The PDK used here is ASAP7 with modified .lib files: the timing, capacitance and power values were changed, while the .lef, .gds and wire RC files are unchanged. All results below are for the modified .lib, and differ from what the original PDK gives.

### src/rtl/vga_timing_pkg.sv
// Shared 640x480@60 raster constants and a small window-decode helper used by
// the timing core and by the downstream pixel renderers.
package vga_timing_pkg;

  localparam int unsigned DEF_H_VISIBLE = 32'd640;
  localparam int unsigned DEF_H_FRONT   = 32'd16;
  localparam int unsigned DEF_H_SYNC    = 32'd96;
  localparam int unsigned DEF_H_BACK    = 32'd48;
  localparam int unsigned DEF_V_VISIBLE = 32'd480;
  localparam int unsigned DEF_V_FRONT   = 32'd10;
  localparam int unsigned DEF_V_SYNC    = 32'd2;
  localparam int unsigned DEF_V_BACK    = 32'd33;
  localparam int unsigned DEF_POS_W     = 32'd10;

  localparam int unsigned DEF_H_TOTAL = DEF_H_VISIBLE + DEF_H_FRONT + DEF_H_SYNC + DEF_H_BACK;
  localparam int unsigned DEF_V_TOTAL = DEF_V_VISIBLE + DEF_V_FRONT + DEF_V_SYNC + DEF_V_BACK;

  localparam int unsigned DEF_HS_START = DEF_H_VISIBLE + DEF_H_FRONT;
  localparam int unsigned DEF_HS_END   = DEF_HS_START + DEF_H_SYNC;
  localparam int unsigned DEF_VS_START = DEF_V_VISIBLE + DEF_V_FRONT;
  localparam int unsigned DEF_VS_END   = DEF_VS_START + DEF_V_SYNC;

  // True when lo <= pos < hi (half-open window, unsigned).
  function automatic logic in_window(input int unsigned pos,
                                     input int unsigned lo,
                                     input int unsigned hi);
    return (pos >= lo) && (pos < hi);
  endfunction

endpackage

### src/rtl/wrap_counter.sv
// Enabled up-counter that wraps MAX -> 0. o_wrap flags the enabled cycle whose
// edge performs the wrap, so it can chain the next counter stage.
module wrap_counter #(
  parameter int unsigned WIDTH     = 32'd10,
  parameter int unsigned MAX       = 32'd799,
  parameter int unsigned RESET_VAL = 32'd799
) (
  input  logic             i_clk,
  input  logic             i_rst_n,
  input  logic             i_en,
  output logic [WIDTH-1:0] o_count,
  output logic             o_wrap
);

  localparam logic [WIDTH-1:0] MAX_C   = WIDTH'(MAX);
  localparam logic [WIDTH-1:0] RESET_C = WIDTH'(RESET_VAL);
  localparam logic [WIDTH-1:0] ONE_C   = WIDTH'(32'd1);
  localparam logic [WIDTH-1:0] ZERO_C  = {WIDTH{1'b0}};

  assign o_wrap = i_en & (o_count == MAX_C);

  // Count on enable, returning to zero after MAX.
  always_ff @(posedge i_clk or negedge i_rst_n) begin
    if (!i_rst_n) begin
      o_count <= RESET_C;
    end else if (i_en) begin
      if (o_wrap) begin
        o_count <= ZERO_C;
      end else begin
        o_count <= o_count + ONE_C;
      end
    end
  end

endmodule

### src/rtl/vga_timing_core.sv
// VGA raster timing generator. Position counters plus sync/blank/strobe
// decode, all registered from the next-state position so every output
// describes the position shown on o_hpos/o_vpos in the same cycle.
module vga_timing_core
  import vga_timing_pkg::*;
#(
  parameter int unsigned H_VISIBLE = DEF_H_VISIBLE,
  parameter int unsigned H_FRONT   = DEF_H_FRONT,
  parameter int unsigned H_SYNC    = DEF_H_SYNC,
  parameter int unsigned H_BACK    = DEF_H_BACK,
  parameter int unsigned V_VISIBLE = DEF_V_VISIBLE,
  parameter int unsigned V_FRONT   = DEF_V_FRONT,
  parameter int unsigned V_SYNC    = DEF_V_SYNC,
  parameter int unsigned V_BACK    = DEF_V_BACK,
  parameter bit          HSYNC_POL = 1'b0,
  parameter bit          VSYNC_POL = 1'b0,
  parameter int unsigned POS_W     = DEF_POS_W
) (
  input  logic             i_clk,
  input  logic             i_rst_n,
  output logic [POS_W-1:0] o_hpos,
  output logic [POS_W-1:0] o_vpos,
  output logic             o_hsync,
  output logic             o_vsync,
  output logic             o_hblank,
  output logic             o_vblank,
  output logic             o_visible,
  output logic             o_line_start,
  output logic             o_frame_start,
  output logic [15:0]      o_frame_count
);

  localparam int unsigned H_TOTAL  = H_VISIBLE + H_FRONT + H_SYNC + H_BACK;
  localparam int unsigned V_TOTAL  = V_VISIBLE + V_FRONT + V_SYNC + V_BACK;
  localparam int unsigned HS_START = H_VISIBLE + H_FRONT;
  localparam int unsigned HS_END   = HS_START + H_SYNC;
  localparam int unsigned VS_START = V_VISIBLE + V_FRONT;
  localparam int unsigned VS_END   = VS_START + V_SYNC;

  localparam logic [POS_W-1:0] POS_ZERO = {POS_W{1'b0}};
  localparam logic [POS_W-1:0] POS_ONE  = POS_W'(32'd1);

  logic             h_wrap_s;
  logic             v_wrap_s;
  logic [POS_W-1:0] h_next_s;
  logic [POS_W-1:0] v_next_s;
  logic             hsync_next_s;
  logic             vsync_next_s;
  logic             hblank_next_s;
  logic             vblank_next_s;
  logic             line_start_next_s;
  logic             frame_start_next_s;

  // Reset parks both counters on the last pixel so the first edge lands on (0,0).
  wrap_counter #(
    .WIDTH     (POS_W),
    .MAX       (H_TOTAL - 32'd1),
    .RESET_VAL (H_TOTAL - 32'd1)
  ) u_hcount (
    .i_clk   (i_clk),
    .i_rst_n (i_rst_n),
    .i_en    (1'b1),
    .o_count (o_hpos),
    .o_wrap  (h_wrap_s)
  );

  wrap_counter #(
    .WIDTH     (POS_W),
    .MAX       (V_TOTAL - 32'd1),
    .RESET_VAL (V_TOTAL - 32'd1)
  ) u_vcount (
    .i_clk   (i_clk),
    .i_rst_n (i_rst_n),
    .i_en    (h_wrap_s),
    .o_count (o_vpos),
    .o_wrap  (v_wrap_s)
  );

  // Reconstruct the position the counters will hold after the coming edge.
  always_comb begin
    h_next_s = o_hpos;
    v_next_s = o_vpos;
    if (h_wrap_s) begin
      h_next_s = POS_ZERO;
    end else begin
      h_next_s = o_hpos + POS_ONE;
    end
    if (v_wrap_s) begin
      v_next_s = POS_ZERO;
    end else if (h_wrap_s) begin
      v_next_s = o_vpos + POS_ONE;
    end else begin
      v_next_s = o_vpos;
    end
  end

  // Decode sync, blanking and strobes for the next-state position.
  always_comb begin
    hsync_next_s       = ~HSYNC_POL;
    vsync_next_s       = ~VSYNC_POL;
    hblank_next_s      = (32'(h_next_s) >= H_VISIBLE);
    vblank_next_s      = (32'(v_next_s) >= V_VISIBLE);
    line_start_next_s  = (h_next_s == POS_ZERO);
    frame_start_next_s = (h_next_s == POS_ZERO) && (v_next_s == POS_ZERO);
    if (in_window(32'(h_next_s), HS_START, HS_END)) begin
      hsync_next_s = HSYNC_POL;
    end else begin
      hsync_next_s = ~HSYNC_POL;
    end
    if (in_window(32'(v_next_s), VS_START, VS_END)) begin
      vsync_next_s = VSYNC_POL;
    end else begin
      vsync_next_s = ~VSYNC_POL;
    end
  end

  // Register decoded outputs and the frame counter alongside the position counters.
  always_ff @(posedge i_clk or negedge i_rst_n) begin
    if (!i_rst_n) begin
      o_hsync       <= ~HSYNC_POL;
      o_vsync       <= ~VSYNC_POL;
      o_hblank      <= 1'b1;
      o_vblank      <= 1'b1;
      o_visible     <= 1'b0;
      o_line_start  <= 1'b0;
      o_frame_start <= 1'b0;
      o_frame_count <= 16'hFFFF;
    end else begin
      o_hsync       <= hsync_next_s;
      o_vsync       <= vsync_next_s;
      o_hblank      <= hblank_next_s;
      o_vblank      <= vblank_next_s;
      o_visible     <= ~hblank_next_s & ~vblank_next_s;
      o_line_start  <= line_start_next_s;
      o_frame_start <= frame_start_next_s;
      if (frame_start_next_s) begin
        o_frame_count <= o_frame_count + 16'd1;
      end else begin
        o_frame_count <= o_frame_count;
      end
    end
  end

endmodule

### config.mk
export PLATFORM = asap7
export DESIGN_NAME = vga_timing_core
export DESIGN_NICKNAME = d
export VERILOG_FILES = /design/src/rtl/vga_timing_pkg.sv /design/src/rtl/wrap_counter.sv /design/src/rtl/vga_timing_core.sv
export SDC_FILE = /design/constraint.sdc
export NUM_CORES = 1
export LEC_CHECK = 0
export BUFFER_PORTS_ARGS = -buffer_cell BUFx4_ASAP7_75t_R
export CAP_MARGIN = 40
export CORE_MARGIN = 1.5
export CORE_UTILIZATION = 55
export CORNER = TC
export DETAILED_ROUTE_END_ITERATION = 16
export PLACE_DENSITY = 0.79
export SYNTH_ARGS = -nofsm -noshare
export SYNTH_HDL_FRONTEND = slang
export SYNTH_SLANG_ARGS = --single-unit
export TC_NLDM_LIB_FILES = /design/modified/asap7sc7p5t_AO_RVT_TT_nldm_211120.lib /design/modified/asap7sc7p5t_INVBUF_RVT_TT_nldm_220122.lib /design/modified/asap7sc7p5t_OA_RVT_TT_nldm_211120.lib /design/modified/asap7sc7p5t_SIMPLE_RVT_TT_nldm_211120.lib /design/modified/asap7sc7p5t_SEQ_RVT_TT_nldm_220123.lib
### constraint.sdc
# times in ps, capacitances in fF
create_clock -name i_clk -period 360 [get_ports i_clk]
set_input_delay 0 -clock i_clk [delete_from_list [all_inputs] [get_ports i_clk]]
set_output_delay 0 -clock i_clk [all_outputs]
set_load 1 [all_outputs]
### asap7_excerpts/config.mk
# Excerpt of asap7/config.mk
# A value set with ?= is a default, which the design's own settings replace.
export DONT_USE_CELLS          = *x1p*_ASAP7* *xp*_ASAP7*
export DONT_USE_CELLS          += SDF* ICG*
export IO_PLACER_H             ?= M4
export IO_PLACER_V             ?= M5
export MIN_ROUTING_LAYER       ?= M2
export MIN_CLK_ROUTING_LAYER   ?= M4
export MAX_ROUTING_LAYER       ?= M7
### asap7_excerpts/tech.lef
# Excerpt of asap7/lef/asap7_tech_1x_201209.lef
LAYER M1
  TYPE ROUTING ;
  DIRECTION VERTICAL ;
  PITCH 0.036 ;
  WIDTH 0.018 ;
END M1
LAYER M2
  TYPE ROUTING ;
  DIRECTION HORIZONTAL ;
  WIDTH 0.018 ;
  PITCH 0.045 0.036 ;
END M2
LAYER M3
  TYPE ROUTING ;
  DIRECTION VERTICAL ;
  PITCH 0.036 ;
  WIDTH 0.018 ;
END M3
LAYER M4
  TYPE ROUTING ;
  DIRECTION HORIZONTAL ;
  PITCH 0.048 ;
  WIDTH 0.024 ;
END M4
LAYER M5
  TYPE ROUTING ;
  DIRECTION VERTICAL ;
  PITCH 0.048 ;
  WIDTH 0.024 ;
END M5
LAYER M6
  TYPE ROUTING ;
  DIRECTION HORIZONTAL ;
  PITCH 0.064 ;
  WIDTH 0.032 ;
END M6
LAYER M7
  TYPE ROUTING ;
  DIRECTION VERTICAL ;
  PITCH 0.064 ;
  WIDTH 0.032 ;
  TYPE ROUTING ;
  DIRECTION VERTICAL ;
END M7
# Excerpt of asap7/lef/asap7sc7p5t_28_R_1x_220121a.lef
SITE asap7sc7p5t
  CLASS CORE ;
  SIZE 0.054 BY 0.270 ;
END asap7sc7p5t
### asap7_excerpts/setRC.tcl
# Excerpt of asap7/setRC.tcl
# kohm/um and fF/um, for estimates until the routed wires are extracted.
set_layer_rc -layer M2 -resistance 4.62311E-02 -capacitance 1.84542E-01
set_layer_rc -layer M3 -resistance 3.63251E-02 -capacitance 1.53955E-01
set_layer_rc -layer M4 -resistance 2.03083E-02 -capacitance 1.89434E-01
set_layer_rc -layer M5 -resistance 1.93005E-02 -capacitance 1.71593E-01
set_layer_rc -layer M6 -resistance 1.18619E-02 -capacitance 1.76146E-01
set_layer_rc -layer M7 -resistance 1.25311E-02 -capacitance 1.47030E-01
set_wire_rc -signal -resistance 3.23151E-02 -capacitance 1.73323E-01
set_wire_rc -clock -resistance 5.13971E-02 -capacitance 1.44549E-01
### asap7_excerpts/modified/cells.lib
/* Modified .lib (not the original ASAP7 values) */
/* Excerpt of the modified library that the flow read. Cells: for some kinds of gate, the type with
   the most total area after synthesis (run 1). It also covers part of the worst setup path after
   layout (run 1). Some of that path's arcs have their delay table, with only the index points near
   the path's slews and loads. Where several tables fit an arc's edges, the slowest sets its delay;
   tables that set no delay on this path are left out. The other tables are samples, cut to their
   first index points. Units and nominal conditions, the same in each file, are given once. Other
   cells, attributes and tables are omitted. */
/* /design/modified/asap7sc7p5t_AO_RVT_TT_nldm_211120.lib (modified) */
library (asap7sc7p5t_AO_RVT_TT_nldm_211120) {
  delay_model : table_lookup;
  capacitive_load_unit (1,ff);
  leakage_power_unit : "1pW";
  time_unit : "1ps";
  voltage_unit : "1V";
  input_threshold_pct_fall : 50;
  input_threshold_pct_rise : 50;
  nom_voltage : 0.7;
  output_threshold_pct_fall : 50;
  output_threshold_pct_rise : 50;
  slew_lower_threshold_pct_fall : 10;
  slew_lower_threshold_pct_rise : 10;
  slew_upper_threshold_pct_fall : 90;
  slew_upper_threshold_pct_rise : 90;
  lu_table_template (delay_template_7x7_x1) {
    variable_1 : input_net_transition;
    variable_2 : total_output_net_capacitance;
  }
  cell (AO21x1_ASAP7_75t_R) {
    area : 0.08748;
    leakage_power () {
      value : 57.0265;
    }
    pin (Y) {
      direction : output;
      function : "(A1 * A2) + (B)";
    }
    pin (A1) {
      direction : input;
      capacitance : 0.806236;
    }
    pin (A2) {
      direction : input;
      capacitance : 0.826529;
    }
    pin (B) {
      direction : input;
      capacitance : 0.827569;
    }
  }
  cell (AO221x1_ASAP7_75t_R) {
    area : 0.1458;
    pin (Y) {
      direction : output;
      function : "(A1 * A2) + (B1 * B2) + (C)";
      timing () {
        related_pin : "A1";
        timing_sense : positive_unate;
        timing_type : combinational;
        when : "(A2 * B1 * !B2 * !C)";
        cell_fall (delay_template_7x7_x1) {
          index_1 ("5, 10");
          index_2 ("0.72, 1.44");
          values ( \
            "21.3161, 23.9545", \
            "22.2055, 24.8479" \
          );
        }
      }
    }
    pin (A1) {
      direction : input;
      capacitance : 0.684269;
    }
    pin (A2) {
      direction : input;
      capacitance : 0.634529;
    }
    pin (B1) {
      direction : input;
      capacitance : 0.750862;
    }
    pin (B2) {
      direction : input;
      capacitance : 0.703183;
    }
    pin (C) {
      direction : input;
      capacitance : 0.698404;
    }
  }
}
/* /design/modified/asap7sc7p5t_INVBUF_RVT_TT_nldm_220122.lib (modified) */
library (asap7sc7p5t_INVBUF_RVT_TT_nldm_211120) {
  lu_table_template (delay_template_7x7_x1) {
    variable_1 : input_net_transition;
    variable_2 : total_output_net_capacitance;
  }
  power_lut_template (power_template_7x7_x1) {
    variable_1 : input_transition_time;
    variable_2 : total_output_net_capacitance;
  }
  cell (BUFx12f_ASAP7_75t_R) {
    area : 0.26244;
    leakage_power () {
      value : 302.862;
    }
    pin (Y) {
      direction : output;
      function : "A";
    }
    pin (A) {
      direction : input;
      capacitance : 2.71774;
    }
  }
  cell (BUFx3_ASAP7_75t_R) {
    area : 0.08748;
    pin (Y) {
      direction : output;
      function : "A";
      timing () {
        related_pin : "A";
        timing_sense : positive_unate;
        timing_type : combinational;
        cell_fall (delay_template_7x7_x1) {
          index_1 ("10, 20, 40");
          index_2 ("11.52, 23.04");
          values ( \
            "26.3468, 37.1396", \
            "29.3047, 40.0875", \
            "34.948, 45.6292" \
          );
        }
      }
    }
    pin (A) {
      direction : input;
      capacitance : 0.730324;
    }
  }
  cell (INVx1_ASAP7_75t_R) {
    area : 0.04374;
    leakage_power () {
      value : 32.7416;
    }
    pin (Y) {
      direction : output;
      function : "!A";
      timing () {
        related_pin : "A";
        timing_sense : negative_unate;
        timing_type : combinational;
        cell_rise (delay_template_7x7_x1) {
          index_1 ("5, 10");
          index_2 ("0.72, 1.44");
          values ( \
            "6.49272, 9.25077", \
            "8.1774, 10.9189" \
          );
        }
      }
      internal_power () {
        related_pin : "A";
        rise_power (power_template_7x7_x1) {
          index_1 ("5, 10, 20");
          index_2 ("0.72, 1.44");
          values ( \
            "0.0838874, 0.0860823", \
            "0.0802035, 0.0822742", \
            "0.0789118, 0.0802208" \
          );
        }
      }
    }
    pin (A) {
      direction : input;
      capacitance : 0.607529;
    }
  }
}
/* /design/modified/asap7sc7p5t_OA_RVT_TT_nldm_211120.lib (modified) */
library (asap7sc7p5t_OA_RVT_TT_nldm_211120) {
  lu_table_template (delay_template_7x7_x1) {
    variable_1 : input_net_transition;
    variable_2 : total_output_net_capacitance;
  }
  cell (OA21x2_ASAP7_75t_R) {
    area : 0.10206;
    leakage_power () {
      value : 74.6852;
    }
    pin (Y) {
      direction : output;
      function : "(A1 * B) + (A2 * B)";
      timing () {
        related_pin : "A1";
        timing_sense : positive_unate;
        timing_type : combinational;
        cell_rise (delay_template_7x7_x1) {
          index_1 ("5, 10, 20");
          index_2 ("1.44, 2.88");
          values ( \
            "13.6727, 16.0633", \
            "14.6585, 17.0475", \
            "16.8043, 19.157" \
          );
        }
      }
    }
    pin (A1) {
      direction : input;
      capacitance : 0.771011;
    }
    pin (A2) {
      direction : input;
      capacitance : 0.812998;
    }
    pin (B) {
      direction : input;
      capacitance : 0.795989;
    }
  }
}
/* /design/modified/asap7sc7p5t_SIMPLE_RVT_TT_nldm_211120.lib (modified) */
library (asap7sc7p5t_SIMPLE_RVT_TT_nldm_211120) {
  lu_table_template (delay_template_7x7_x1) {
    variable_1 : input_net_transition;
    variable_2 : total_output_net_capacitance;
  }
  power_lut_template (power_template_7x7_x1) {
    variable_1 : input_transition_time;
    variable_2 : total_output_net_capacitance;
  }
  cell (AND2x2_ASAP7_75t_R) {
    area : 0.08748;
    leakage_power () {
      value : 85.378;
    }
    pin (Y) {
      direction : output;
      function : "(A * B)";
      timing () {
        related_pin : "A";
        timing_sense : positive_unate;
        timing_type : combinational;
        cell_rise (delay_template_7x7_x1) {
          index_1 ("5, 10");
          index_2 ("1.44, 2.88");
          values ( \
            "16.4821, 19.5214", \
            "17.5095, 20.5397" \
          );
        }
      }
    }
    pin (A) {
      direction : input;
      capacitance : 0.66699;
    }
    pin (B) {
      direction : input;
      capacitance : 0.726324;
    }
  }
  cell (NAND2x1_ASAP7_75t_R) {
    area : 0.08748;
    leakage_power () {
      value : 37.4066;
    }
    pin (Y) {
      direction : output;
      function : "(!A) + (!B)";
      timing () {
        related_pin : "A";
        timing_sense : negative_unate;
        timing_type : combinational;
        cell_rise (delay_template_7x7_x1) {
          index_1 ("5, 10");
          index_2 ("0.72, 1.44");
          values ( \
            "7.36774, 9.47232", \
            "8.58567, 10.7593" \
          );
        }
      }
    }
    pin (A) {
      direction : input;
      capacitance : 1.0892;
    }
    pin (B) {
      direction : input;
      capacitance : 1.08936;
    }
  }
  cell (NOR2x1_ASAP7_75t_R) {
    area : 0.08748;
    leakage_power () {
      value : 53.3408;
    }
    pin (Y) {
      direction : output;
      function : "(!A * !B)";
      timing () {
        related_pin : "A";
        timing_sense : negative_unate;
        timing_type : combinational;
        cell_rise (delay_template_7x7_x1) {
          index_1 ("5, 10");
          index_2 ("0.72, 1.44, 2.88");
          values ( \
            "10.6356, 13.8507, 20.1845", \
            "12.3586, 15.5991, 21.9659" \
          );
        }
      }
    }
    pin (A) {
      direction : input;
      capacitance : 1.34182;
    }
    pin (B) {
      direction : input;
      capacitance : 1.36302;
    }
  }
  cell (OR3x1_ASAP7_75t_R) {
    area : 0.08748;
    pin (Y) {
      direction : output;
      function : "(A) + (B) + (C)";
      timing () {
        related_pin : "C";
        timing_sense : positive_unate;
        timing_type : combinational;
        cell_fall (delay_template_7x7_x1) {
          index_1 ("40, 80");
          index_2 ("1.44, 2.88, 5.76");
          values ( \
            "27.7039, 31.9998, 39.3921", \
            "31.6169, 36.062, 43.5827" \
          );
        }
      }
    }
    pin (A) {
      direction : input;
      capacitance : 0.68615;
    }
    pin (B) {
      direction : input;
      capacitance : 0.641552;
    }
    pin (C) {
      direction : input;
      capacitance : 0.641884;
    }
  }
  cell (OR4x1_ASAP7_75t_R) {
    area : 0.10206;
    leakage_power () {
      value : 48.8548;
    }
    pin (Y) {
      direction : output;
      function : "(A) + (B) + (C) + (D)";
      internal_power () {
        related_pin : "D";
        rise_power (power_template_7x7_x1) {
          index_1 ("5, 10, 20");
          index_2 ("0.72, 1.44");
          values ( \
            "0.0933093, 0.0971484", \
            "0.0903268, 0.0939825", \
            "0.0864753, 0.0891327" \
          );
        }
      }
    }
    pin (A) {
      direction : input;
      capacitance : 0.691563;
    }
    pin (B) {
      direction : input;
      capacitance : 0.640152;
    }
    pin (C) {
      direction : input;
      capacitance : 0.635421;
    }
    pin (D) {
      direction : input;
      capacitance : 0.657989;
    }
  }
  cell (TIEHIx1_ASAP7_75t_R) {
    area : 0.04374;
    leakage_power () {
      value : 0.508563;
    }
    pin (H) {
      direction : output;
      function : "1";
    }
  }
  cell (XNOR2x2_ASAP7_75t_R) {
    area : 0.16038;
    leakage_power () {
      value : 139.557;
    }
    pin (Y) {
      direction : output;
      function : "(A * B) + (!A * !B)";
      timing () {
        related_pin : "B";
        timing_sense : negative_unate;
        timing_type : combinational;
        when : "!A";
        cell_rise (delay_template_7x7_x1) {
          index_1 ("10, 20");
          index_2 ("1.44, 2.88");
          values ( \
            "30.9269, 34.3385", \
            "34.0311, 37.4685" \
          );
        }
      }
    }
    pin (A) {
      direction : input;
      capacitance : 0.962928;
    }
    pin (B) {
      direction : input;
      capacitance : 0.930945;
    }
  }
}
/* /design/modified/asap7sc7p5t_SEQ_RVT_TT_nldm_220123.lib (modified) */
library (asap7sc7p5t_SEQ_RVT_TT_nldm_220123) {
  lu_table_template (delay_template_7x7) {
    variable_1 : input_net_transition;
    variable_2 : total_output_net_capacitance;
  }
  power_lut_template (passive_power_template_7x1) {
    variable_1 : input_transition_time;
  }
  cell (DFFASRHQNx1_ASAP7_75t_R) {
    area : 0.37908;
    leakage_power () {
      value : 103.88;
    }
    pin (QN) {
      direction : output;
      function : "IQN";
      timing () {
        related_pin : "CLK";
        timing_sense : non_unate;
        timing_type : rising_edge;
        cell_fall (delay_template_7x7) {
          index_1 ("20, 40");
          index_2 ("1.44, 2.88, 5.76");
          values ( \
            "57.5274, 65.7986, 78.0213", \
            "62.6825, 70.9562, 83.1826" \
          );
        }
      }
    }
    pin (CLK) {
      direction : input;
      capacitance : 0.490673;
      internal_power () {
        when : "(!D * !RESETN * !SETN * !QN)";
        rise_power (passive_power_template_7x1) {
          index_1 ("5, 10");
          values ( \
            "0.293715, 0.290519" \
          );
        }
      }
    }
    pin (D) {
      direction : input;
      capacitance : 0.59538;
    }
    pin (RESETN) {
      direction : input;
      capacitance : 0.784177;
    }
    pin (SETN) {
      direction : input;
      capacitance : 1.14422;
    }
    ff (IQN,IQNN) {
      clear : "!SETN";
      clocked_on : "CLK";
      next_state : "!D";
      preset : "!RESETN";
    }
  }
}
# results with the modified .lib
Word level (Yosys, flattened, before mapping). Index checks and enable logic that the tools add are counted.

Input port bits: 2. Logic and storage cells: 36. Latch bits: 0. Flip-flop bits (word level): 43. Output and inout bits: 43. Bits in read-only memories: 0. Memories: 0. RAM bits: 0.

Bitwise gates (word level): 4. Shift operators: 0. Mux-type cells: 6. Order comparisons: 6. Div/mod/pow operators: 0. Reduce and logical (&&, ||, !) cells: 5. $add $sub $neg: 3. Equality and inequality tests: 2. Multipliers: 0.

Operators by type and width (count): $mux 10 (4); $add 10x1->10 const B (2); $eq 10x10->1 const B (2); $ge 10x10->1 const B (2); $ge 10x9->1 const B (2); $logic_not 10->1 (2); $add 16x1->16 const B (1); $lt 10x10->1 const B (1); $lt 10x9->1 const B (1); $logic_and 1x1->1 (3); $and 1x1->1 (2); $mux 1 (2); $not 1->1 (2).

Logic depth before layout (Yosys ltp). Gate-level depths: netlist (run 1).

Word-level depth: 6. Mapped depth: 10. Gate-level depth less buffers: 7.

Modules after synthesis. Synthesis (run 1) repeated with hierarchy kept, for this count alone.

Cells, all modules: 250. Area total of the unflattened synthesis: 36.217 µm².

Modules (own cells, without submodules): vga_timing_core (instances 1, area an instance 20.747 µm², seq. area each 8.719 µm², cells each 143); wrap_counter at u_vcount (instances 1, area an instance 7.902 µm², seq. area each 3.791 µm², cells each 55); wrap_counter at u_hcount (instances 1, area an instance 7.567 µm², seq. area each 3.791 µm², cells each 52).

Worst setup path after synthesis (run 1). Ideal clock, no wire load.

Path type: flip-flop to flip-flop. Start: reg u_hcount.o_count[4]. End: reg o_frame_count[14]. Clock period less this slack: 339.2 ps. Setup time: 25.9 ps. Path buffers: 2. Data arrival time: 313.3 ps. Cell stages (with the launch flop): 10. Path slack: 20.8 ps. Data required time: 334.1 ps. Path through: DFFASRHQNx1 > OR5x1 > OR5x2 > BUFx12f > AO21x1 > AO221x1 > AO211x2 > BUFx12f > NOR2x1 > XNOR2x1.

Longest elaborated chain between the ends: 5. Elaborated cells between the ends (all ways): 9. Classes of those cells: 1 x add/sub; 1 x eq/ne; 3 x mux; 1 x bitwise; 3 x reduce/logical.

Ends and longest elaborated chain: start: declaration (RTL line wrap_counter.sv:11) `output logic [WIDTH-1:0] o_count,`; start signal: assignment (RTL line wrap_counter.sv:30) `o_count <= o_count + ONE_C;`; parallel branches: the longest is 4 deep, another holds $add 10x1->10; $logic_and 1x1->1 * (RTL line vga_timing_core.sv:104) `frame_start_next_s = (h_next_s == POS_ZERO) && (v_next_s == POS_ZERO);`; end signal: assignment (RTL line vga_timing_core.sv:137) `o_frame_count <= o_frame_count + 16'd1;`; end signal: assignment (RTL line vga_timing_core.sv:139) `o_frame_count <= o_frame_count;`; end: declaration (RTL line vga_timing_core.sv:30) `output logic [15:0] o_frame_count`.

Mark *: on every way between the ends. A chain may end at the register's enable or synchronous reset.

Worst setup path after layout (run 1).
Start: reg u_hcount.o_count[2]. End: reg o_frame_count[5].

The elaborated chain is that of the path after synthesis.

The excerpt's cells in the synthesized netlist (run 1).
Cells by type: DFFASRHQNx1 (count 43, area of all instances 16.300 µm²); INVx1 (count 47, area of all instances 2.056 µm²); OR4x1 (count 20, area of all instances 2.041 µm²); XNOR2x2 (count 11, area of all instances 1.764 µm²); NOR2x1 (count 17, area of all instances 1.487 µm²); AND2x2 (count 11, area of all instances 0.962 µm²); OR3x1 (count 11, area of all instances 0.962 µm²); AO21x1 (count 9, area of all instances 0.787 µm²); OA21x2 (count 7, area of all instances 0.714 µm²); BUFx12f (count 2, area of all instances 0.525 µm²); NAND2x1 (count 6, area of all instances 0.525 µm²); AO221x1 (count 1, area of all instances 0.146 µm²); TIEHIx1 (count 1, area of all instances 0.044 µm²); types not in the excerpt (17) (count 44, area of all instances 5.555 µm²); all cells (count 230, area of all instances 33.869 µm²).

Slew, load and delay along the final worst setup path (run 1). Loads are pin plus wire capacitance. Wire resistance can move a delay away from a plain table lookup.

Path type: flip-flop to flip-flop. Clock arrival at the launching flip-flop: 47.6 ps.

Arc by arc: DFFASRHQNx1 (timing arc CLK to QN, transitions rise to fall, input wire delay 0.0 ps, input transition 35.1 ps, fanout 4, output load 2.75 fF, cell delay 68.9 ps); OR5x1 (timing arc D to Y, transitions fall to fall, input wire delay 0.1 ps, input transition 34.2 ps, fanout 2, output load 1.62 fF, cell delay 40.1 ps); OR5x2 (timing arc D to Y, transitions fall to fall, input wire delay 0.2 ps, input transition 16.7 ps, fanout 6, output load 4.56 fF, cell delay 48.4 ps); BUFx3 (timing arc A to Y, transitions fall to fall, input wire delay 0.3 ps, input transition 23.8 ps, fanout 12, output load 14.01 fF, cell delay 31.7 ps); OR2x2 (timing arc A to Y, transitions fall to fall, input wire delay 1.3 ps, input transition 33.1 ps, fanout 2, output load 1.67 fF, cell delay 22.2 ps); AO221x1 (timing arc A1 to Y, transitions fall to fall, input wire delay 0.2 ps, input transition 9.0 ps, fanout 1, output load 1.41 fF, cell delay 24.5 ps); AO211x2 (timing arc C to Y, transitions fall to fall, input wire delay 0.1 ps, input transition 12.6 ps, fanout 17, output load 16.42 fF, cell delay 37.7 ps); OR3x1 (timing arc C to Y, transitions fall to fall, input wire delay 1.4 ps, input transition 48.0 ps, fanout 2, output load 1.78 fF, cell delay 29.4 ps); XNOR2x2 (timing arc B to Y, transitions fall to rise, input wire delay 0.2 ps, input transition 14.7 ps, fanout 1, output load 0.72 fF, cell delay 30.7 ps).

Data arrival time: 385.0 ps. Data required time: 393.3 ps. Path slack: 8.3 ps.

# results with the modified .lib
==> flow_metrics.tcl, run 1 <==
set metrics [dict create \
    outcome "finished, final reports clean" \
    ant_nets 0 \
    fmax_mhz 2840 \
    num-fill-cells 321 \
    drt_pass1_iterations 4 \
    worstSetupPathType "reg -> reg" \
    post-route-min-period_ps 352 \
    synthToLayoutAreaGrowth_pct 27.6 \
    crit_arrival_ps 385 \
    hold_class "in -> async" \
    die_area_um2 118 \
    grt_remaining_overflow 0 \
    syn-instance-count 230 \
    die_width_um 10.8 \
    critPathLaunchType "flop" \
    report.final.setup_viol 0 \
    cts_tree "built" \
    routed_wirelength_um 618 \
    detailedPlace.worstSlack_ps 15.4 \
    ys_ff_latch 43 \
    ir_worst_vdd_v 0.00199 \
    cts_sinks 43 \
    synth-warning-count 1 \
    routed-via-count 2365 \
    wl_m3_um 324 \
    post-route-period-util_pct 97.7 \
    rsz0062_at_grt "false" \
    drt_drc_violations_left 0 \
    timing.reg2reg.setup_slack_ps 8 \
    hpwlAfterDp_um 483 \
    pin_count_of_the_biggest_net_entering_global_routing 44 \
    gpl.final_weighted_congestion 0.539 \
    numCtsBuffers 5 \
    synth.cell_area_um2 33.9 \
    boundaryPins 45 \
    worstRegToRegCells 8 \
    cellLeakagePower_nw 18.1 \
    setup_tns_ps 0 \
    r2r-end "o_frame_count[5]" \
    post-route-util_pct 73.0 \
    die_h_um 10.8 \
    total_routing_usage_reported_by_global_routing_pct 6.52 \
    core_box_area_um2 59.2 \
    cpLargestDelayFamily "simple AND/OR/NAND/NOR gates" \
    clock-skew-final_ps 5.66 \
    cpMaxStageDelayCell "DFFASRHQNx1_ASAP7_75t_R" \
    clockBufferDepth 2 \
    synth_top_cells_by_area "DFFASRHQNx1_ASAP7_75t_R, INVx1_ASAP7_75t_R, OR4x1_ASAP7_75t_R" \
    synth.largest_area_cell "DFFASRHQNx1_ASAP7_75t_R" \
    placed_cells_incl_taps 377 \
    slew_viol_final 0 \
    worst_setup_hold_path_clk_slew_ps 36 \
    setup_ws_ps 8.30 \
    timing.critical_path.buf_inv 1 \
    power_density_mw_per_mm2 3920 \
    wire_length_of_the_first_global_routing_pass_um 1030 \
    rows 28 \
    stdcell_count 389 \
    m4_length_um 54 \
    max-slew-margin-rel_pct 25.4 \
    mean_area_per_synthesized_cell_um2 0.147 \
    synth_cell_type_count 30 \
    floorplan.initialDensity_pct 57.2 \
    crit_path_cell_trace "OR5x1 > OR5x2 > BUFx3 > OR2x2 > AO221x1 > AO211x2 > OR3x1 > XNOR2x2" \
    critPathCaptureType "flop" \
    routed_via_density 6.08 \
    root_buffer_cell "BUFx2_ASAP7_75t_R" \
    layout.nets 334 \
    path_max_fanout 17 \
    hold_viol_final 0 \
    drive_above_1_share_pct 33.6 \
    drv.max_cap_violation_count 0 \
    cts-htree-levels 2 \
    route.detailed.wl_per_inst_um 1.59 \
    drt_first_iter_violations 34 \
    worstMarginPinSlew_ps 239 \
    worstPathRequired_ps 393 \
    port_buffers 44 \
    detail_route.wirelength.m2_um 223 \
    synth.top_cell.area_share_pct 48.1 \
    clock_insertion_delay_at_the_later_pin_of_the_skew_report_ps 49 \
    insertedDiodeCount 0 \
    worstReg2RegStart "u_hcount.o_count[2]" \
    commonest_cells_after_routing_fill_and_taps_aside "INVx1_ASAP7_75t_R, BUFx4_ASAP7_75t_R, DFFASRHQNx1_ASAP7_75t_R, TIEHIx1_ASAP7_75t_R, OR4x1_ASAP7_75t_R" \
    synth.yosys.seq_area_share_pct 48.1 \
    mostFrequentLayoutCell "INVx1_ASAP7_75t_R" \
    critPathMaxStageDelay_ps 69 \
    grt_pass1_vias 2201 \
]
==> synthesized netlist by cell type <==
library cell,n
AND4x1_ASAP7_75t_R,1
OR5x1_ASAP7_75t_R,3
OAI21x1_ASAP7_75t_R,4
AO31x2_ASAP7_75t_R,1
AO221x1_ASAP7_75t_R,1
OA22x2_ASAP7_75t_R,1
BUFx12f_ASAP7_75t_R,2
OR5x2_ASAP7_75t_R,1
TIEHIx1_ASAP7_75t_R,1
OR3x1_ASAP7_75t_R,11
XNOR2x2_ASAP7_75t_R,11
BUFx2_ASAP7_75t_R,6
DFFASRHQNx1_ASAP7_75t_R,43
NAND2x1_ASAP7_75t_R,6
OR2x2_ASAP7_75t_R,5
INVx1_ASAP7_75t_R,47
AOI21x1_ASAP7_75t_R,5
AO211x2_ASAP7_75t_R,1
OR4x1_ASAP7_75t_R,20
AND5x1_ASAP7_75t_R,2
NAND3x1_ASAP7_75t_R,1
NOR2x1_ASAP7_75t_R,17
AND2x2_ASAP7_75t_R,11
OA21x2_ASAP7_75t_R,7
XOR2x2_ASAP7_75t_R,1
OA211x2_ASAP7_75t_R,3
NOR3x1_ASAP7_75t_R,1
OAI22x1_ASAP7_75t_R,1
AO21x1_ASAP7_75t_R,9
XNOR2x1_ASAP7_75t_R,7
==> metrics by stage <==
step	cell area (um^2)	power (W)	hold WS, ps
final	43.2	0.000169	6.42
after global routing	43.2	0.000174	19.2
after CTS	42.9	0.000170	19.2
after detailed placement	42.0	0.0000994	24.2
after global placement	42.0	0.0000994	24.5
after floorplan	35.7	0.0000957	-24.3
==> how the worst max path moves through the flow <==
stage / start / endpoint / slack [ps] / cells past startpoint
floorplan: u_hcount.o_count[4] / o_frame_count[14] / 21 / 9
finish: u_hcount.o_count[2] / o_frame_count[5] / 8 / 8
detailed placement: u_hcount.o_count[2] / o_frame_count[5] / 15 / 8
global placement: u_hcount.o_count[2] / o_frame_count[14] / 21 / 8
CTS: u_hcount.o_count[2] / o_frame_count[5] / 6 / 8
global route: u_hcount.o_count[2] / o_frame_count[5] / 0.05 / 8
==> what timing repair did <==
item                                    CTS  global route
hold endpoints to repair                 43             0
endpoints found under the setup margin    0             2
resized for setup                         0             1
hold buffers                              2             0
setup buffers                             0             2
==> power by group <==
| part | switching [W] | internal (W) | total (W) |
|---|---|---|---|
| logic | 0.00000638 | 0.000000415 | 0.00000681 |
| clock network | 0.0000507 | 0.0000220 | 0.0000727 |
| registers | 0 | 0.0000896 | 0.0000896 |
| total | 0.0000571 | 0.000112 | 0.000169 |
==> routing by layer <==
metal  global-route usage (%)  share of wire (%)  vias to the layer above
M2                       13.9                 36                     1291
M5                       1.72                2.6                        0
M3                       13.7                 52                      147
M1                          -                  -                      899
M4                       2.29                8.7                       28
M7                          0                  0                        -
M6                          0                  0                        0
==> registers in the layout, summed over array words and instances (netlist names) <==
name,count
o_frame_count,16
o_frame_start,1
o_hblank,1
o_hsync,1
o_line_start,1
o_vblank,1
o_visible,1
o_vsync,1
u_hcount.o_count,10
u_vcount.o_count,10
==> cells by family (layout without fill, tap and decap cells) <==
logic type | Yosys count | after routing | synth area share, %
compound gates | 33 | 33 | 11.2
xor+xnor | 19 | 19 | 9.30
buf+inv | 55 | 116 | 8.91
flops | 43 | 43 | 48.1
other cells | 1 | 43 | 0.129
simple gates | 79 | 79 | 22.3
==> tightest hold or removal path: cells and delay by family <==
kind	cells	cell delay [ps]
buf+inv	3	97
==> layout make-up <==
cell class                 count  area, um^2  area share, %
sequential                    43        16.3           37.7
multi-input combinational    131        14.6           33.9
timing repair buffer          61        5.95           13.8
inverter                      47        2.06           4.76
tie                           43        1.88           4.35
tap                           56        1.63           3.78
clock buffer                   6       0.569           1.32
clock inverter                 2       0.175          0.405
No activity file was read; power rests on OpenSTA's default activity.
==> inputs of run 2 (changes only) <==
--- a/config.mk
+++ b/config.mk
@@ -8,10 +8,10 @@
 export BUFFER_PORTS_ARGS = -buffer_cell BUFx4_ASAP7_75t_R
 export CAP_MARGIN = 40
 export CORE_MARGIN = 1.5
-export CORE_UTILIZATION = 55
+export CORE_UTILIZATION = 40
 export CORNER = TC
 export DETAILED_ROUTE_END_ITERATION = 16
-export PLACE_DENSITY = 0.79
+export PLACE_DENSITY = 0.69
 export SYNTH_ARGS = -nofsm -noshare
 export SYNTH_HDL_FRONTEND = slang
 export SYNTH_SLANG_ARGS = --single-unit
# results with the modified .lib
==> flow_metrics.tcl, run 2 (synthesis results as in run 1) <==
set metrics [dict create \
    outcome "finished, final reports clean" \
    largest_register_ffs 16 \
    placed_cells_incl_taps 386 \
    register_with_the_most_flip_flops "o_frame_count" \
    rows 33 \
    worstSetupPathType "reg -> reg" \
    wire_length_of_the_first_global_routing_pass_um 1030 \
    report.final.setup_viol 0 \
    path_max_fanout 17 \
    hold_viol_final 0 \
    mostFrequentLayoutCell "INVx1_ASAP7_75t_R" \
    post-route-min-period_ps 352 \
    power_density_mw_per_mm2 3680 \
    fin_hold_ws_ps 21.8 \
    routed_wirelength_um 630 \
    post-route-util_pct 52.9 \
    largestRegisters "o_frame_count x16, u_hcount.o_count x10, u_vcount.o_count x10" \
    port_buffers 44 \
    root_buffer_cell "BUFx2_ASAP7_75t_R" \
    clock-skew-final_ps 4.75 \
    drt_pass1_iterations 2 \
    setup_ws_ps 8.43 \
    core_box_area_um2 81.8 \
    clock_insertion_delay_at_the_later_pin_of_the_skew_report_ps 49 \
    ant_nets 0 \
    numCtsBuffers 5 \
    crit_arrival_ps 385 \
    grt_pass1_vias 2063 \
    stdcell_count 398 \
    setup_tns_ps 0 \
    hpwlAfterDp_um 484 \
    floorplan.initialDensity_pct 41.4 \
    insertedDiodeCount 0 \
    fmax_mhz 2840 \
    slew_viol_final 0 \
    routed-via-count 2290 \
    die_width_um 12.2 \
    rsz0062_at_grt "false" \
    synthToLayoutAreaGrowth_pct 27.8 \
    critPathCaptureType "flop" \
    cts_tree "built" \
    boundaryPins 45 \
    drv.max_cap_violation_count 0 \
    detailedPlace.worstSlack_ps 8.38 \
    cts-htree-levels 2 \
    worst_setup_hold_path_clk_slew_ps 37 \
    hold_class "in -> async" \
    route.detailed.wl_per_inst_um 1.58 \
    routed_via_density 5.75 \
    die_h_um 12.2 \
    worstMarginPinSlew_ps 226 \
    post-route-period-util_pct 97.7 \
    clockBufferDepth 2 \
    drive_above_1_share_pct 33.1 \
    max-slew-margin-rel_pct 29.2 \
    grt_remaining_overflow 0 \
    die_area_um2 149 \
    pin_count_of_the_biggest_net_entering_global_routing 44 \
    cts_sinks 43 \
    ir_worst_vdd_v 0.00115 \
    cellLeakagePower_nw 18.0 \
    gpl.final_weighted_congestion 0.526 \
    layout.nets 333 \
    drt_drc_violations_left 0 \
    drt_first_iter_violations 63 \
    total_routing_usage_reported_by_global_routing_pct 5.20 \
    critPathLaunchType "flop" \
    worstPathRequired_ps 394 \
    commonest_cells_after_routing_fill_and_taps_aside "INVx1_ASAP7_75t_R, BUFx4_ASAP7_75t_R, DFFASRHQNx1_ASAP7_75t_R, TIEHIx1_ASAP7_75t_R, OR4x1_ASAP7_75t_R" \
]
run 2: cell types whose count changed in the layout (fill, tap and decap cells not counted), sizes merged:
cell and delta:
BUF -2, INV +1
run 2: report_power, final:
part	total (W)	switching, W	internal [W]	leakage (nW)
clock network	0.0000628	0.0000498	0.0000130	0.241
logic	0.00000681	0.00000638	0.000000415	15.4
registers	0.0000897	0	0.0000897	2.32
total	0.000159	0.0000562	0.000103	18.0
run 2: metrics by stage:
| step | instance area (um^2) | power [W] |
|---|---|---|
| after floorplan | 35.7 | 0.0000957 |
| after global placement | 42.3 | 0.0000995 |
| after detailed placement | 42.3 | 0.0000995 |
| after CTS | 43.0 | 0.000161 |
| after global routing | 43.3 | 0.000165 |
| final | 43.3 | 0.000159 |
run 2: metal layers:
metal / GRT usage [%] / wire [um] / vias up
M1: - / - / 895
M3: 9.57 / 295 / 130
M6: 0 / 0 / 0
M7: 0 / 0 / -
M2: 12.6 / 261 / 1242
M4: 2.10 / 59 / 23
M5: 1.18 / 14 / 0
run 2: worst max-delay path, stage by stage (launching register included):
cell,delay (ps)
DFFASRHQNx1_ASAP7_75t_R,71
OR5x1_ASAP7_75t_R,41
OR5x2_ASAP7_75t_R,54
BUFx6f_ASAP7_75t_R,29
AOI21x1_ASAP7_75t_R,14
AO221x1_ASAP7_75t_R,25
AO211x2_ASAP7_75t_R,41
NOR2x1_ASAP7_75t_R,22
XNOR2x2_ASAP7_75t_R,33
run 2: final cells by class:
| cell class | instances | area, um^2 |
|---|---|---|
| Tap cell | 66 | 1.92 |
| Clock inverter | 3 | 0.190 |
| Tie cell | 43 | 1.88 |
| Fill cell | 451 | 38.5 |
| Multi-Input combinational cell | 131 | 14.6 |
| Clock buffer | 5 | 0.365 |
| Inverter | 47 | 2.06 |
| Sequential cell | 43 | 16.3 |
| Timing Repair Buffer | 60 | 5.92 |
run 2: worst paths after layout:
kind / end / cells after the start / slack (ps) / start
max in group asynchronous: u_hcount.o_count[4] / 3 / 244 / i_rst_n
worst min register to register: o_frame_count[14] / 1 / 57 / o_frame_count[14]
worst max-delay path: o_frame_count[7] / 8 / 8 / u_hcount.o_count[2]
worst min-delay path: u_vcount.o_count[8] / 3 / 22 / i_rst_n
worst max register to register: o_frame_count[7] / 8 / 8 / u_hcount.o_count[2]
min in group i_clk: o_frame_count[14] / 1 / 57 / o_frame_count[14]
run 2: what timing repair did:
action,CTS,global route
setup buffers,0,2
endpoints found under the hold margin,43,0
hold buffers,2,0
endpoints found under the setup margin,0,6
resized for setup,0,1
==> inputs of run 3 (changes only) <==
--- a/config.mk
+++ b/config.mk
@@ -11,8 +11,10 @@
 export CORE_UTILIZATION = 40
 export CORNER = TC
 export DETAILED_ROUTE_END_ITERATION = 16
-export PLACE_DENSITY = 0.69
+export PLACE_DENSITY = 0.68
 export SYNTH_ARGS = -nofsm -noshare
 export SYNTH_HDL_FRONTEND = slang
+export SYNTH_HIERARCHICAL = 1
+export SYNTH_MINIMUM_KEEP_SIZE = 0
 export SYNTH_SLANG_ARGS = --single-unit
 export TC_NLDM_LIB_FILES = /design/modified/asap7sc7p5t_AO_RVT_TT_nldm_211120.lib /design/modified/asap7sc7p5t_INVBUF_RVT_TT_nldm_220122.lib /design/modified/asap7sc7p5t_OA_RVT_TT_nldm_211120.lib /design/modified/asap7sc7p5t_SIMPLE_RVT_TT_nldm_211120.lib /design/modified/asap7sc7p5t_SEQ_RVT_TT_nldm_220123.lib
# results with the modified .lib
==> flow_metrics.tcl, run 3 <==
set metrics [dict create \
    outcome "finished with violations" \
    violated_checks "negative setup slack" \
    largest_register_ffs 16 \
    synth_adder_area_share_pct 0 \
    cellLeakagePower_nw 21.6 \
    hold_class "in -> async" \
    synth-warning-count 34 \
    numCtsBuffers 5 \
    drt_first_iter_violations 66 \
    wire_length_of_the_first_global_routing_pass_um 1120 \
    synth_xor_xnor_area_share_pct 14.0 \
    drv.max_cap_violation_count 0 \
    hold_viol_final 0 \
    layout.nets 377 \
    mean_area_per_synthesized_cell_um2 0.145 \
    critPathLaunchType "flop" \
    drt_drc_violations_left 0 \
    synth-main-ff-cell "DFFASRHQNx1_ASAP7_75t_R" \
    clockPowerShare_pct 19.3 \
    insertedDiodeCount 0 \
    cpMaxStageDelayCell "DFFASRHQNx1_ASAP7_75t_R" \
    timing.critical_path.buf_inv 2 \
    num-fill-cells 490 \
    regArea_um2 16.3 \
    register_with_the_most_flip_flops "o_frame_count" \
    crit_arrival_ps 438 \
    total_routing_usage_reported_by_global_routing_pct 5.47 \
    combinationalPowerShare_pct 37.5 \
    largestRegisters "o_frame_count x16, u_hcount/o_count x10, u_vcount/o_count x10" \
    detailedPlace.worstSlack_ps -41.1 \
    internal-power_w 0.000253 \
    complex_gate_fraction_of_the_synthesized_area_pct 7.13 \
    pin_count_of_the_biggest_net_entering_global_routing 44 \
    routed-via-count 2610 \
    die_width_um 12.5 \
    port_buffers 44 \
    clock-skew-final_ps 5.19 \
    post-route-util_pct 56.0 \
    hpwlAfterDp_um 529 \
    grt_remaining_overflow 0 \
    cpLargestDelayFamily "simple AND/OR/NAND/NOR gates" \
    worstReg2RegStart "u_hcount/o_count[0]" \
    synth_top_cells_by_area "DFFASRHQNx1_ASAP7_75t_R, XNOR2x2_ASAP7_75t_R, INVx1_ASAP7_75t_R" \
    floorplan.initialDensity_pct 41.7 \
    worst_path_most_repeated_cell "AND4x1_ASAP7_75t_R" \
    path_max_fanout 8 \
    detailed_place.area_um2 46.8 \
    fmax_mhz 2550 \
    yosys.area_share.simple_pct 24.5 \
    mostFrequentLayoutCell "INVx1_ASAP7_75t_R" \
    placed_cells_incl_taps 429 \
    post-synth-top-count-cell "INVx1_ASAP7_75t_R" \
    ant_nets 0 \
    commonest_cells_after_routing_fill_and_taps_aside "INVx1_ASAP7_75t_R, TIEHIx1_ASAP7_75t_R, BUFx4_ASAP7_75t_R" \
    timing.reg2reg.setup_slack_ps -32 \
    rsz0062_at_grt "true" \
    critPathMaxStageDelay_ps 61 \
    gpl.final_weighted_congestion 0.515 \
    drive_above_1_share_pct 39.1 \
    clockBufferDepth 2 \
    post-route-period-util_pct 109 \
    die_h_um 12.5 \
    synth_cell_type_count 32 \
    power.switching_w 0.000142 \
    clock_insertion_delay_at_the_later_pin_of_the_skew_report_ps 48 \
    setup_ws_ps -32.2 \
    worstSetupPathType "reg -> reg" \
    worst_setup_hold_path_clk_slew_ps 35 \
    power.switching_fraction_pct 35.9 \
    critPathCaptureType "flop" \
    syn-instance-count 250 \
    cts_tree "built" \
    fin_hold_ws_ps 22.2 \
    worstRegToRegCells 12 \
    synth.top_cell.area_share_pct 45.0 \
    slew_viol_final 0 \
    root_buffer_cell "BUFx2_ASAP7_75t_R" \
    report.final.setup_viol 16 \
    synth.largest_area_cell "DFFASRHQNx1_ASAP7_75t_R" \
    worstPathRequired_ps 406 \
    multi_input_area_um2 17.0 \
    cts_sinks 43 \
    routed_wirelength_um 676 \
    worstMarginPinSlew_ps 212 \
    routed_via_density 5.88 \
    max-slew-margin-rel_pct 33.9 \
    power_frac_seq_pct 43.1 \
    postLayoutCellArea_um2 48.6 \
    synthToLayoutAreaGrowth_pct 34.1 \
    post-route-min-period_ps 392 \
    route.detailed.wl_per_inst_um 1.52 \
    ys_ff_latch 43 \
    crit_path_cell_trace "OR2x2 > OR5x1 > NOR2x1 > AND5x2 > BUFx3 > AND4x1 > AND4x1 > OR3x1 > AND4x2 > BUFx6f > AND5x1 > XNOR2x2" \
    grt_pass1_vias 2460 \
    r2r-end "o_frame_count[14]" \
    die_area_um2 157 \
    stdcell_count 444 \
    core_box_area_um2 86.8 \
    synth.cell_area_um2 36.2 \
    ranking_of_synthesized_cells_by_instance_count "INVx1_ASAP7_75t_R, DFFASRHQNx1_ASAP7_75t_R, XNOR2x2_ASAP7_75t_R" \
    cts-htree-levels 2 \
    rows 34 \
    synth.yosys.seq_area_share_pct 45.0 \
    drt_pass1_iterations 2 \
    ir_worst_vdd_v 0.00237 \
    async_flop_share_pct 100 \
    boundaryPins 45 \
    combinational_family_with_the_most_area_after_synthesis "simple AND/OR/NAND/NOR gates" \
    power_density_mw_per_mm2 8140 \
]
## run 3: tightest hold or removal path: cells and delay by family
kind     cells  cell delay [ps]
buf+inv      3              108
## run 3: logic make-up after synthesis
logic type | Yosys count
and+or+nand+nor | 89
buffers and inverters | 63
DFF | 43
xor gates and xnor gates | 31
AOI/OAI and AO/OA | 21
other | 3
## run 3: metrics by stage
| step | total power [W] | setup TNS (ps) |
|---|---|---|
| floorplan | 0.000264 | -1398 |
| global placement | 0.000316 | -497 |
| detailed placement | 0.000317 | -542 |
| CTS | 0.000394 | -366 |
| global route | 0.000411 | -519 |
| finish | 0.000395 | -406 |
## run 3: what timing repair did
| action | 4_1_cts | 5_1_grt |
|---|---|---|
| hold endpoints to repair | 43 | 0 |
| endpoints found under the setup margin | 17 | 16 |
| pin swaps | 3 | 5 |
| gates resized for setup | 3 | 1 |
| setup buffers | 2 | 3 |
| hold buffers | 2 | 0 |
## run 3: worst max path at each step
| stage | from | end | cells past startpoint |
|---|---|---|---|
| 6_report | u_hcount/o_count[0] | o_frame_count[14] | 12 |
| 5_1_grt | u_hcount/o_count[1] | o_frame_count[14] | 12 |
| 4_1_cts | u_hcount/o_count[0] | o_frame_count[14] | 12 |
| 3_5_place_dp | u_hcount/o_count[0] | o_frame_count[14] | 14 |
| 3_3_place_gp | u_hcount/o_count[0] | o_frame_count[5] | 14 |
| 2_1_floorplan | u_hcount/o_count[0] | o_frame_count[5] | 16 |
## run 3: layer usage
| layer | share of wire [%] | GRT usage [%] | wire [um] |
|---|---|---|---|
| M3 | 49 | 11.0 | 333 |
| M2 | 38 | 12.3 | 259 |
| M4 | 10 | 2.26 | 69 |
| M5 | 2.1 | 1.20 | 14 |
| M6 | 0 | 0 | 0 |
| M7 | 0 | 0 | 0 |
## run 3: power by group through the flow
stage	logic [W]	clock network, W	registers [W]
final	0.000148	0.0000764	0.000171
after global routing	0.000157	0.0000822	0.000172
after CTS	0.000145	0.0000781	0.000171
after detailed placement	0.000142	0	0.000175
after global placement	0.000140	0	0.000175
after floorplan	0.0000832	0	0.000181
## run 3: final cells by class
| cell class | count | area share (%) |
|---|---|---|
| clock buffer | 7 | 1.53 |
| clock inverter | 1 | 0.150 |
| inverter | 56 | 5.14 |
| multi-input combinational | 141 | 35.1 |
| sequential | 43 | 33.6 |
| tap | 68 | 4.08 |
| tie | 46 | 4.14 |
| timing repair buffer | 82 | 16.3 |
